File: config.mk
export PLATFORM = asap7
export DESIGN_NAME = upcc_ctrl_flat
export DESIGN_NICKNAME = d
export VERILOG_FILES = /design/src/rtl/upcc_pkg.sv /design/src/rtl/upcc_ctrl_if.sv /design/src/rtl/upcc_debounce.sv /design/src/rtl/upcc_ctrl.sv /design/src/flat_wrapper.sv
export SDC_FILE = /design/constraint.sdc
export NUM_CORES = 1
export LEC_CHECK = 0
export BUFFER_PORTS_ARGS = -buffer_cell BUFx2_ASAP7_75t_R
export CAP_MARGIN = 10
export CORE_ASPECT_RATIO = 2
export CORE_MARGIN = 3
export CORE_UTILIZATION = 40
export CORNER = TC
export CTS_CLUSTER_SIZE = 12
export DETAILED_ROUTE_END_ITERATION = 6
export SLEW_MARGIN = 20
export SYNTH_ARGS = -nofsm -noshare
export SYNTH_HDL_FRONTEND = slang
export SYNTH_SLANG_ARGS = --single-unit
File: constraint.sdc
# times in ps, capacitances in fF
create_clock -name inclk -period 271 [get_ports inclk]
set_input_delay 54.2 -clock inclk [delete_from_list [all_inputs] [get_ports inclk]]
set_output_delay 54.2 -clock inclk [all_outputs]
set_load 0.5 [all_outputs]
File: src/rtl/upcc_pkg.sv
// Shared types and constants for the upcc control stage.
// Latency: n/a (types, constants and a pure decode function only).
// Backpressure: n/a.
package upcc_pkg;

    localparam int STATE_W = 3;

    typedef logic [STATE_W-1:0] state_t;

    // Debouncer phases: waiting, qualifying a press, accepted, qualifying a release.
    typedef enum logic [1:0] {
        IDLE    = 2'd0,
        PRESS   = 2'd1,
        HELD    = 2'd2,
        RELEASE = 2'd3
    } db_state_e;

    // Active-low gfedcba patterns for digits 0..7.
    localparam logic [6:0] SEG_PAT [0:7] = '{
        7'b1000000, 7'b1111001, 7'b0100100, 7'b0110000,
        7'b0011001, 7'b0010010, 7'b0000010, 7'b1111000
    };

    function automatic logic [6:0] seg_of(input state_t s);
        return SEG_PAT[s];
    endfunction

endpackage

File: src/rtl/upcc_ctrl_if.sv
// Link between the control stage and the combinational next-state block.
// Latency: wires only; outputs of the master side are registered in the control stage.
// Backpressure: none, the next-state block must answer combinationally.
interface upcc_ctrl_if;
    import upcc_pkg::*;

    state_t     inpe;     // next state proposed by the next-state block
    state_t     outea;    // current state
    logic       outup;    // count direction, 1 = up
    logic       outtick;  // first cycle of a new state
    logic [6:0] outseg;   // active-low 7-segment image of outea

    modport master (input inpe, output outea, outup, outtick, outseg);
    modport slave  (output inpe, input outea, outup, outtick, outseg);

endinterface

File: src/rtl/upcc_debounce.sv
// Button conditioner: 2-flop synchronizer plus press/release qualifier (UPCC_CTRL_DEBOUNCE_EN), else plain edge detect.
// Latency: raw edge to rise pulse 2+DEB_CYCLES cycles with the qualifier, 3 cycles without it.
// Backpressure: none; rise is a single-cycle pulse that is never held off.
module upcc_debounce
    import upcc_pkg::*;
#(
    parameter int DEB_CYCLES = 16
) (
    input  logic inclk,
    input  logic inrst_n,
    input  logic raw,
    output logic level,
    output logic rise
);

    logic [1:0] sync_q;
    logic       sync;

    // Two-stage synchronizer for the asynchronous button input.
    always_ff @(posedge inclk or negedge inrst_n) begin
        if (!inrst_n) sync_q <= 2'b00;
        else          sync_q <= {sync_q[0], raw};
    end

    assign sync = sync_q[1];

`ifdef UPCC_CTRL_DEBOUNCE_EN

    localparam int CNT_W = (DEB_CYCLES > 1) ? $clog2(DEB_CYCLES) : 1;
    localparam logic [CNT_W-1:0] CNT_LAST = CNT_W'(DEB_CYCLES - 1);

    db_state_e        st_q, st_d;
    logic [CNT_W-1:0] cnt_q, cnt_d;

    // Qualifier state and stability counter.
    always_ff @(posedge inclk or negedge inrst_n) begin
        if (!inrst_n) begin
            st_q  <= IDLE;
            cnt_q <= '0;
        end else begin
            st_q  <= st_d;
            cnt_q <= cnt_d;
        end
    end

    // Next-state: a level is accepted only after it has been steady for the full window.
    always_comb begin
        st_d  = st_q;
        cnt_d = cnt_q;
        rise  = 1'b0;
        case (st_q)
            IDLE: begin
                if (sync) begin
                    st_d  = PRESS;
                    cnt_d = '0;
                end
            end
            PRESS: begin
                if (!sync) begin
                    st_d = IDLE;
                end else if (cnt_q == CNT_LAST) begin
                    st_d = HELD;
                    rise = 1'b1;
                end else begin
                    cnt_d = cnt_q + 1'b1;
                end
            end
            HELD: begin
                if (!sync) begin
                    st_d  = RELEASE;
                    cnt_d = '0;
                end
            end
            RELEASE: begin
                if (sync) begin
                    st_d = HELD;
                end else if (cnt_q == CNT_LAST) begin
                    st_d = IDLE;
                end else begin
                    cnt_d = cnt_q + 1'b1;
                end
            end
            default: st_d = IDLE;
        endcase
    end

    assign level = (st_q == HELD) || (st_q == RELEASE);

`else

    // Window length has no meaning without the qualifier.
    logic unused_deb_cycles;
    assign unused_deb_cycles = (DEB_CYCLES != 0);

    logic sync_d;
    logic rise_q;

    // Registered rising-edge detect on the synchronized level.
    always_ff @(posedge inclk or negedge inrst_n) begin
        if (!inrst_n) begin
            sync_d <= 1'b0;
            rise_q <= 1'b0;
        end else begin
            sync_d <= sync;
            rise_q <= sync & ~sync_d;
        end
    end

    assign level = sync;
    assign rise  = rise_q;

`endif

endmodule

File: src/rtl/upcc_ctrl.sv
// upcc control stage: state register, step/auto advance, direction and 7-seg decode; option macro UPCC_CTRL_DEBOUNCE_EN.
// Latency: rise pulse or auto tick to new outea/outtick/outseg 1 cycle; load 1 cycle.
// Backpressure: none; the next-state block is sampled combinationally on every advance.
module upcc_ctrl
    import upcc_pkg::*;
#(
    parameter int     DEB_CYCLES  = 16,
    parameter int     PRESCALE    = 50,
    parameter state_t RESET_STATE = 3'b000
) (
    input  logic        inclk,
    input  logic        inrst_n,
    input  logic        instep,
    input  logic        inup_btn,
    input  logic        inauto,
    input  logic        inload,
    input  state_t      inload_val,
    upcc_ctrl_if.master nsl
);

    localparam int PS_W = (PRESCALE > 1) ? $clog2(PRESCALE) : 1;
    localparam logic [PS_W-1:0] PS_LAST = PS_W'(PRESCALE - 1);

    logic            step_rise;
    logic            unused_step_level;
    logic            up_level;
    logic            unused_up_rise;
    logic [PS_W-1:0] ps_q;
    logic            auto_tick;
    logic            adv;
    state_t          ea_q;
    state_t          ea_nxt;
    logic            up_q;
    logic            tick_q;
    logic [6:0]      seg_q;

    upcc_debounce #(.DEB_CYCLES(DEB_CYCLES)) u_step_db (
        .inclk   (inclk),
        .inrst_n (inrst_n),
        .raw     (instep),
        .level   (unused_step_level),
        .rise    (step_rise)
    );

    upcc_debounce #(.DEB_CYCLES(DEB_CYCLES)) u_up_db (
        .inclk   (inclk),
        .inrst_n (inrst_n),
        .raw     (inup_btn),
        .level   (up_level),
        .rise    (unused_up_rise)
    );

    // A manual step and an auto tick in the same cycle merge into a single advance.
    assign auto_tick = inauto && (ps_q == PS_LAST);
    assign adv       = step_rise || auto_tick;

    // Prescaler restarts on any state change so auto-run spacing is measured from the last update.
    always_ff @(posedge inclk or negedge inrst_n) begin
        if (!inrst_n)                      ps_q <= '0;
        else if (inload || adv || !inauto) ps_q <= '0;
        else                               ps_q <= ps_q + 1'b1;
    end

    // Load beats advance; an advance takes the next-state block's answer.
    always_comb begin
        ea_nxt = ea_q;
        if (inload)   ea_nxt = inload_val;
        else if (adv) ea_nxt = nsl.inpe;
    end

    // State, tick and display registers; direction only moves when inpe is not being captured.
    always_ff @(posedge inclk or negedge inrst_n) begin
        if (!inrst_n) begin
            ea_q   <= RESET_STATE;
            up_q   <= 1'b1;
            tick_q <= 1'b0;
            seg_q  <= seg_of(RESET_STATE);
        end else begin
            ea_q   <= ea_nxt;
            tick_q <= inload || adv;
            seg_q  <= seg_of(ea_nxt);
            if (!adv && !inload) up_q <= up_level;
        end
    end

    assign nsl.outea   = ea_q;
    assign nsl.outup   = up_q;
    assign nsl.outtick = tick_q;
    assign nsl.outseg  = seg_q;

endmodule
File: src/flat_wrapper.sv
// flat-port wrapper written by rule: the top's interface ports become plain ports
module upcc_ctrl_flat import upcc_pkg::*;
#(
    parameter int     DEB_CYCLES  = 16,
    parameter int     PRESCALE    = 50,
    parameter state_t RESET_STATE = 3'b000
)
  (inclk, inrst_n, instep, inup_btn, inauto, inload, inload_val, nsl_inpe, nsl_outea, nsl_outup, nsl_outtick, nsl_outseg);
  upcc_ctrl_if nsl_i ();
  input  logic inclk;
  input  logic inrst_n;
  input  logic instep;
  input  logic inup_btn;
  input  logic inauto;
  input  logic inload;
  input  state_t inload_val;
  input wire logic [$bits(nsl_i.inpe)-1:0] nsl_inpe;
  output wire logic [$bits(nsl_i.outea)-1:0] nsl_outea;
  output wire logic [$bits(nsl_i.outup)-1:0] nsl_outup;
  output wire logic [$bits(nsl_i.outtick)-1:0] nsl_outtick;
  output wire logic [$bits(nsl_i.outseg)-1:0] nsl_outseg;
  assign nsl_i.inpe = nsl_inpe;
  assign nsl_outea = nsl_i.outea;
  assign nsl_outup = nsl_i.outup;
  assign nsl_outtick = nsl_i.outtick;
  assign nsl_outseg = nsl_i.outseg;
  upcc_ctrl #(.DEB_CYCLES(DEB_CYCLES), .PRESCALE(PRESCALE), .RESET_STATE(RESET_STATE)) u_core (.inclk(inclk), .inrst_n(inrst_n), .instep(instep), .inup_btn(inup_btn), .inauto(inauto), .inload(inload), .inload_val(inload_val), .nsl(nsl_i));
endmodule
==> results of run 1 <==
[worst max path at each step]
stage | endpoint | slack, ps | cells after the start
3_3_place_gp | u_core.nsl.outseg[3] | -24 | 7
5_1_grt | u_core.nsl.outseg[3] | -25 | 7
6_report | u_core.nsl.outseg[3] | -17 | 7
2_1_floorplan | u_core.nsl.outseg[0] | -24 | 6
3_5_place_dp | u_core.nsl.outseg[2] | -30 | 8
4_1_cts | u_core.nsl.outseg[2] | -19 | 7
[sequential cells by signal (all words and copies together), names as in the netlist, 2 cells and up]
register,flops
u_core.u_up_db.sync_q,2
u_core.u_step_db.sync_q,2
u_core.nsl.outseg,7
u_core.nsl.outea,3
u_core.ps_q,6
[worst max-delay path, stage by stage (launching register included)]
cell	delay, ps
DFFASRHQNx1	71
NAND3x1	12
OR5x1	54
NAND2x2	26
AOI221x1	23
BUFx3	30
XOR2x2	36
AO21x1	19
[area by class of cell]
cell class,instances,share of cell area
Multi-Input combinational cell,43,0.225
Inverter,23,0.0501
Timing Repair Buffer,43,0.160
Tie cell,24,0.0487
Sequential cell,24,0.422
Tap cell,62,0.0839
Clock buffer,3,0.0101
[synth_stat cells, drive strengths merged]
master / n / area (um^2)
AND2: 7 / 0.612
AND3: 7 / 0.612
OR5: 1 / 0.117
XOR2: 3 / 0.481
TIEHI: 1 / 0.0437
MAJ: 1 / 0.131
NAND3: 1 / 0.160
AO221: 1 / 0.146
OR3: 2 / 0.175
OR2: 2 / 0.175
INV: 23 / 1.04
NAND2: 3 / 0.321
AO21: 3 / 0.262
AOI221: 2 / 0.408
DFFASRHQN: 24 / 9.10
AND4: 3 / 0.306
NOR2: 4 / 0.350
XNOR2: 1 / 0.160
OAI21: 1 / 0.117
AOI21: 1 / 0.117
BUF: 4 / 0.306
[through the flow]
stage / setup TNS [ps] / utilization / hold WS, ps / area (um^2)
6_report: -39.7 / 0.596 / 13.3 / 21.5
5_1_grt: -99.8 / 0.596 / 12.7 / 21.5
4_1_cts: -64.9 / 0.590 / 15.4 / 21.3
3_5_place_dp: -137 / 0.566 / 48.3 / 20.5
3_3_place_gp: -103 / 0.566 / 47.7 / 20.5
2_1_floorplan: -94.2 / - / 27.5 / 16.2
[kinds of logic (layout without fill, tap and decap cells)]
family | after synthesis | count (layout)
buffers and inverters | 27 | 69
adders and majority gates | 1 | 1
other | 1 | 24
xor gates and xnor gates | 4 | 4
and+or+nand+nor | 30 | 30
AOI/OAI and AO/OA | 8 | 8
DFF | 24 | 24
[power by group]
| group | total [uW] | internal, uW | switching (uW) | leakage, uW |
|---|---|---|---|---|
| combinational | 46.3 | 24.5 | 21.7 | 0.00945 |
| sequential | 89.2 | 85.8 | 3.32 | 0.00403 |
| clock | 41.1 | 11.6 | 29.4 | 0.000205 |
| total | 176 | 122 | 54.5 | 0.0137 |
[what timing repair did]
item / 4_1_cts / 5_1_grt
resized for setup: 4 / 4
hold buffers: 2 / 0
endpoints found under the setup margin: 10 / 14
setup buffers: 4 / 2
pin swaps: 10 / 3
hold endpoints to repair: 2 / 0
[per-layer routing]
layer,vias up,track usage
M1,397,-
M2,537,0.0412
M3,38,0.0563
M4,17,0.0156
M5,0,0.0132
M6,0,0
M7,-,0
==> impl_results.md, run 1 <==
* Status: complete, but fails checks
* Violated checks: negative setup slack
* RSZ-0062 raised after global routing: yes
* Crit path max fanout at 4
* Count of final setup violators at 5
* CTS tree: done
* Crit start category: flop
* Commonest non-fill, non-tap cells in the layout: BUFx2, DFFASRHQNx1, TIEHIx1
* Later-pin clock latency in the skew report at 49 ps
* CTS Buf Count at 3
* Ports at 24
* Grt ovf at 0
* Cells after DPL at 212
* Clock slew at reported path FFs at 38 ps
* Tmin final at 288 ps
* Static leakage at 0.0137 uW
* Clk_skew at 4.62 ps
* Total number of vias at just under 1,000
* Final RePlAce weighted congestion at 0.492
* Die Y-Extent at 14.7 um
* Synthesis-stage register bit count at 24
* Total power draw at 176 uW
* Largest net degree at the start of global routing at 25
* Syn. warnings at 1
* Crit path kind: flop to flop
* Register-to-register setup slack at -17 ps
* CTS root buffer: BUFx2
* First-pass GRT wire length at 491 um
* Non-Filler Instances at roughly 220
* Layout area overhead at 42.4%
* FP Rows at 31
* Crit end category: flop
* Worst setup startpoint: u_core.ps_q[1]
* R2r endpoint: u_core.nsl.outseg[3]
* Worst endpoint required time at 304 ps
* Area of the mapped netlist at 15.1 um^2
* Distinct cells, synth at 24
* Adder-cell share of the synthesized area at 0.00867
* Diode count at 0
* # Max-Cap Violations at 0
* Period utilization at 1.06
* Hold Fails Final Rpt at 0
* Max Freq at 3470 MHz
* CTS max path bufs at 2
* PwrDens at 8190 nW/um^2
* DRT Wirelength at 308 um
* Worst R2R Path Depth at 7
* Slew HR at 0.680
* DRC errors left at 0
* Maximum vdd drop at slightly above 3 mV
* Dpl ws at -29.6 ps
* Starting Density at 0.419
* HPWL Detailed at 267 um
* Hold Crit Class: input pin to async pin
* Arr. time, crit path at around 320 ps
* Port Buf Inserts at 23
* Gr usage total at 0.0259
* Vias in the first global route at 1,034
* Compound-Gate Fraction of Synth Area at 0.0694
* WL M2 at 88 um
* XOR/XNOR share of the synthesized area at 0.0424
* Vias per inst at 4.45
* Initial DRC Count at 21
* RR Startpoint: u_core.ps_q[1]
* M4 WL post-DR at 32 um
* Final Slew Violations at 0
* Simple-gate share of the synthesized area at 0.187
* Die W at 10.3 um
* Area of the die at roughly 150 um^2
* CORE AREA at roughly 36 um^2
* Combinational family with the most area after synthesis: simple AND/OR/NAND/NOR gates
* Per-cell routed wire length at 1.39 um
* Worst-Margin Slew at approximately 100 ps
* Register Area at 9.10 um^2
* # clock sinks at 24
* Register area share after synthesis at 0.601
* DR pass1 iterations at 2
* Fill cell count at 227
* Net count, final at 174
* Cells after Synth at 95
* Commonest non-fill, non-tap cell in the layout: BUFx2
* Antenna Nets Post-Route at 0
* Setup WS post-layout at -16.9 ps
* H-tree Lvls at 1
* M3 routed WL at 169 um
* Top layer in use: M5
* Area of the multi-input gates at 4.84 um^2
* Avg Inst Size Synth at 0.159 um^2
* Share of cells above drive strength 1 at 0.419
(Power assumes the default switching activity.)
==> run 2, diff against run 1 <==
==> constraint.sdc (replaced) <==
# times in ps, capacitances in fF
create_clock -name inclk -period 355 [get_ports inclk]
set_input_delay 71 -clock inclk [delete_from_list [all_inputs] [get_ports inclk]]
set_output_delay 71 -clock inclk [all_outputs]
set_load 0.5 [all_outputs]
==> run 2 against run 1 <==
Net effect: the flow now finishes without violations; non-clock buffer count shrank 19; hold slack better by 4.4 ps; sequential power fell by 23%; via count down 8.3%; routed wire length shrank 6.5%; critical path depth shrank 1; fmax shrank 11%; critical path type unchanged.
==> impl_results.md, run 2 (synthesis gave the netlist of run 1 again) <==
* Fill cell count at 231 (+1.8%)
* Gr usage total at 0.0241 (-0.00176)
* Crit path max fanout at 8 (+4)
* Grt ovf at 0 (unchanged)
* Clk_skew at 4.32 ps (-0.299 ps)
* Die W at 10.3 um (unchanged)
* Maximum vdd drop at 1.78 mV (-42%)
* Final Instance Area at 19.6 um^2 (-8.9%)
* DR pass1 iterations at 2 (unchanged)
* Later-pin clock latency in the skew report at 48 ps (about the same)
* PwrDens at 6510 nW/um^2 (-20%)
* Starting Density at 0.419 (unchanged)
* Cts hold-fix bufs at 0 (-2)
* Ports at 24 (unchanged)
* M2 Usage GRT at 0.0396 (-0.00163)
* Crit end category: flop
* DRC errors left at 0 (unchanged)
* Commonest non-fill, non-tap cells in the layout: BUFx2, DFFASRHQNx1, TIEHIx1
* Area of the die at 152 um^2 (unchanged)
* Worst-Margin Slew at 109 ps (+6.05 ps)
* Clock slew at reported path FFs at 37 ps (-2 ps)
* Final RePlAce weighted congestion at 0.511 (+3.8%)
* Share of cells above drive strength 1 at 0.312 (-0.107)
* Vias in the first global route at 927 (-10%)
* M3 usage at 0.0509 (-0.00535)
* Initial DRC Count at 21 (unchanged)
* First-pass GRT wire length at 459 um (-6.5%)
* Post_cts resized at 0 (-4)
* Hold Fails Final Rpt at 0 (unchanged)
* H-tree Lvls at 1 (unchanged)
* Area post-placement at 19.4 um^2 (-5.1%)
* Crit path cell chain: NAND3x1, OR5x1, NAND2x2, AOI221x1, XNOR2x2, AND2x2
* M4 usage at 0.0140 (-0.00156)
* Largest net degree at the start of global routing at 25 (unchanged)
* DRT Wirelength at 288 um (-6.5%)
* CTS tree: done
* Post-CTS setup buffers at 0 (-4)
* Crit path kind: flop to flop
* HPWL Detailed at 249 um (-6.6%)
* Period utilization at 0.909 (-0.154)
* Layout area overhead at 29.7%
* CP max-delay cell: DFFASRHQNx1
* CP Buf/Inv Count at 0 (-1)
* Count of final setup violators at 0 (-5)
* Hold Crit Class: input pin to flop
* Die Y-Extent at 14.7 um (unchanged)
* Max Freq at 3100 MHz (-11%)
* Static leakage at 0.0106 uW (-23%)
* Tmin final at 323 ps (+34.7 ps)
* CTS root buffer: BUFx2
* Vias per inst at 4.47 (+0.29%)
* Setup_tns at 0 ps (+39.7 ps)
* Per-cell routed wire length at 1.42 um (+2.3%)
* # clock sinks at 24 (unchanged)
* Net count, final at 155 (-11%)
* Max FFs per register at 7 (unchanged)
* Status: finished clean
* Worst endpoint required time at 391 ps (+87 ps)
* Commonest non-fill, non-tap cell in the layout: BUFx2
* Port Buf Inserts at 23 (unchanged)
* RSZ-0062 raised after global routing: no
* Layer with the highest usage: M3
* CTS Buf Count at 3 (unchanged)
* Antenna Nets Post-Route at 0 (unchanged)
* Crit start category: flop
* CP delay by family, top: simple AND/OR/NAND/NOR gates
* Slew HR at 0.661 (-0.0189)
* # Max-Cap Violations at 0 (unchanged)
* FP Rows at 31 (unchanged)
* CP max stage delay at 82 ps (+11 ps)
* Total number of vias at 907 (-8.3%)
* Final Slew Violations at 0 (unchanged)
* Arr. time, crit path at 359 ps (+37 ps)
* CORE AREA at 36.2 um^2 (unchanged)
* CTS max path bufs at 2 (unchanged)
* Diode count at 0 (unchanged)
==> run 2: final timing paths <==
path	start	endpoint	slack (ps)	cells after the start
min in group asynchronous	inrst_n	u_core.nsl.outtick	32	1
worst min register to register	u_core.u_up_db.sync_q[0]	u_core.u_up_db.sync_q[1]	46	1
max in group asynchronous	inrst_n	u_core.nsl.outseg[6]	265	1
worst max-delay path	u_core.ps_q[1]	u_core.nsl.outseg[0]	32	6
worst min-delay path	inup_btn	u_core.u_up_db.sync_q[0]	18	1
worst max register to register	u_core.ps_q[1]	u_core.nsl.outseg[0]	32	6
==> run 2: layer usage <==
layer  vias to the layer above  wire [um]
M3                          39        147
M2                         496         93
M4                          13         28
M7                           -          0
M1                         359          -
M6                           0          0
M5                           0         19
==> run 2: where the power goes <==
group	internal (uW)	switching (uW)
clock	8.87	21.6
combinational	14.1	14.9
sequential	65.6	2.75
total	88.5	39.3
==> run 2: area by class of cell <==
class | count | area [um^2] | share of cell area
clock buffers | 3 | 0.219 | 0.0111
tie cells | 24 | 1.05 | 0.0535
well taps | 62 | 1.81 | 0.0921
repair buffers | 24 | 1.76 | 0.0899
inverters | 23 | 1.04 | 0.0527
flip-flops and latches | 24 | 9.10 | 0.464
multi-input cells | 43 | 4.65 | 0.237
==> run 2: per-stage QoR <==
stage               std cells  power [uW]  hold WS (ps)  setup WS (ps)  utilization
detailed placement        200         100          47.6           25.3        0.537
CTS                       203         129          16.4           31.8        0.543
finish                    203         128          17.7           32.4        0.543
global route              203         133          13.4           22.2        0.543
global placement          200        99.7          47.5           32.5        0.537
floorplan                 118        89.0          44.3           53.4            -
==> run 3, diff against run 2 <==
==> constraint.sdc (replaced) <==
# times in ps, capacitances in fF
create_clock -name inclk -period 370 [get_ports inclk]
set_input_delay 74 -clock inclk [delete_from_list [all_inputs] [get_ports inclk]]
set_output_delay 74 -clock inclk [all_outputs]
set_load 0.5 [all_outputs]
==> run 3 against run 2 <==
Net effect: first-iteration DRC count increased by 24%; die area unchanged; sequential share of layout area unchanged; hold slack improved by 2.3 ps; register-to-register slack improved by 16 ps; cell area unchanged; critical path type unchanged; largest cell class unchanged; highest routed layer unchanged.
==> impl_results.md, run 3 (synthesis gave the netlist of run 1 again) <==
* Status: finished clean
* CTS root buffer: BUFx2
* Port Buf Inserts at 23 (unchanged)
* CP Buf/Inv Count at 0 (unchanged)
* WHS Path Cells at 1 (unchanged)
* Final Slew Violations at 0 (unchanged)
* # Max-Cap Violations at 0 (unchanged)
* PwrDens at 6250 nW/um^2 (-4.0%)
* Crit path max fanout at 8 (unchanged)
* Clock slew at reported path FFs at 37 ps (about the same)
* Slew HR at 0.659 (-0.00171)
* DR pass1 iterations at 3 (+1)
* CORE AREA at 36.2 um^2 (unchanged)
* Max Freq at 3110 MHz (+0.35%)
* First-pass GRT wire length at 450 um (-2.0%)
* Hold Crit Class: input pin to flop
* # clock sinks at 24 (unchanged)
* Worst-Margin Slew at 109 ps (+0.547 ps)
* HPWL Detailed at 250 um (+0.16%)
* Final RePlAce weighted congestion at 0.514 (+0.65%)
* Hold Fails Final Rpt at 0 (unchanged)
* Tmin final at 322 ps (-1.11 ps)
* Period utilization at 0.869 (-0.0398)
* Area of the die at 152 um^2 (unchanged)
* Vias in the first global route at 959 (+3.5%)
* Total number of vias at 914 (+0.77%)
* CTS Buf Count at 3 (unchanged)
* Layout area overhead at 29.7% (unchanged)
* Fill cell count at 217 (-6.1%)
* Final hold slack at 20.0 ps (+2.32 ps)
* Largest net degree at the start of global routing at 25 (unchanged)
* Seq pwr share at 0.534 (about the same)
* Antenna Nets Post-Route at 0 (unchanged)
* Per-cell routed wire length at 1.42 um (unchanged)
* Cells after DPL at 200 (unchanged)
* Die W at 10.3 um (unchanged)
* Worst endpoint required time at 407 ps (+16 ps)
* Comb pwr share at 0.226 (about the same)
* Diode count at 0 (unchanged)
* Ports at 24 (unchanged)
* CP delay by family, top: simple AND/OR/NAND/NOR gates
* Die Y-Extent at 14.7 um (unchanged)
* Arr. time, crit path at 358 ps (about the same)
* Starting Density at 0.419 (unchanged)
* Worst path depth at 6 (unchanged)
* Max FFs per register at 7 (unchanged)
* CTS tree: done
* Worst R2R Path Depth at 6 (unchanged)
* Initial DRC Count at 26 (+24%)
* Count of final setup violators at 0 (unchanged)
* Post-CTS setup buffers at 0 (unchanged)
* CP max-delay cell: DFFASRHQNx1
* Setup_tns at 0 ps (unchanged)
* Maximum vdd drop at 1.76 mV (-1.4%)
* Commonest non-fill, non-tap cells in the layout: BUFx2, DFFASRHQNx1, TIEHIx1
* Net count, final at 155 (unchanged)
* Crit path cell chain: NAND3x1, OR5x1, NAND2x2, AOI221x1, XNOR2x2, AND2x2
* Commonest non-fill, non-tap cell in the layout: BUFx2
* CTS max path bufs at 2 (unchanged)
* Gr usage total at 0.0237 (-0.000444)
* Cts hold-fix bufs at 0 (unchanged)
* Later-pin clock latency in the skew report at 47 ps (about the same)
* FP Rows at 31 (unchanged)
* Grt ovf at 0 (unchanged)
* Non-Filler Instances at 203 (unchanged)
* Share of cells above drive strength 1 at 0.312 (unchanged)
* Clock network power share at 0.240 (about the same)
* DRT Wirelength at 288 um (unchanged)
* Crit start category: flop
* RSZ-0062 raised after global routing: no
* Psw at 37.7 uW (-3.9%)
* Internal at 84.9 uW (-4.1%)
* Clk_skew at 4.01 ps (-0.309 ps)
* Crit end category: flop
* Total power draw at 123 uW (-4.0%)
* Vias per inst at 4.50 (+0.77%)
* CP max stage delay at 83 ps (about the same)
* Post_cts resized at 0 (unchanged)
* H-tree Lvls at 1 (unchanged)
* Switching part of the total power at 0.308 (+0.000334)
* DRC errors left at 0 (unchanged)
* Crit path kind: flop to flop
* Static leakage at 0.0106 uW (unchanged)
==> run 3: cell counts in the layout (fill, tap and decap cells not counted) <==
No cell type changed its count.
==> run 3: stage by stage <==
step | instance area (um^2) | utilization | setup WS, ps
after floorplan | 16.1 | - | 68.4
after global placement | 19.4 | 0.537 | 44.6
after detailed placement | 19.4 | 0.537 | 38.5
after CTS | 19.6 | 0.543 | 47.9
after global routing | 19.6 | 0.543 | 35.2
final | 19.6 | 0.543 | 48.5
==> run 3: layout make-up <==
type	count	area (um^2)	share of cell area
Clock buffer	3	0.219	0.0111
Inverter	23	1.04	0.0527
Multi-Input combinational cell	43	4.65	0.237
Sequential cell	24	9.10	0.464
Tap cell	62	1.81	0.0921
Tie cell	24	1.05	0.0535
Timing Repair Buffer	24	1.76	0.0899
==> run 3: final timing paths <==
path	endpoint	from	slack (ps)
setup / recovery	u_core.nsl.outseg[0]	u_core.ps_q[1]	48
hold / removal	u_core.u_step_db.sync_q[0]	instep	20
setup reg to reg	u_core.nsl.outseg[0]	u_core.ps_q[1]	48
hold reg to reg	u_core.u_up_db.sync_q[1]	u_core.u_up_db.sync_q[0]	45
max in group asynchronous	u_core.nsl.outseg[6]	inrst_n	277
min in group asynchronous	u_core.nsl.outea[1]	inrst_n	33
==> run 3: routing by layer <==
metal	global-route usage	routed length (um)	vias to the layer above
M1	-	-	359
M2	0.0355	91	504
M3	0.0517	146	36
M4	0.0153	29	15
M5	0.0132	20	0
M6	0	0	0
M7	0	0	-
==> run 3: power groups by stage <==
stage / clock network, uW / registers [uW] / logic [uW]
after global placement: 0 / 67.6 / 28.1
after global routing: 31.7 / 65.9 / 30.1
after floorplan: 0 / 67.2 / 18.2
after detailed placement: 0 / 67.6 / 28.4
after CTS: 30.1 / 65.6 / 28.5
final: 29.4 / 65.5 / 27.7
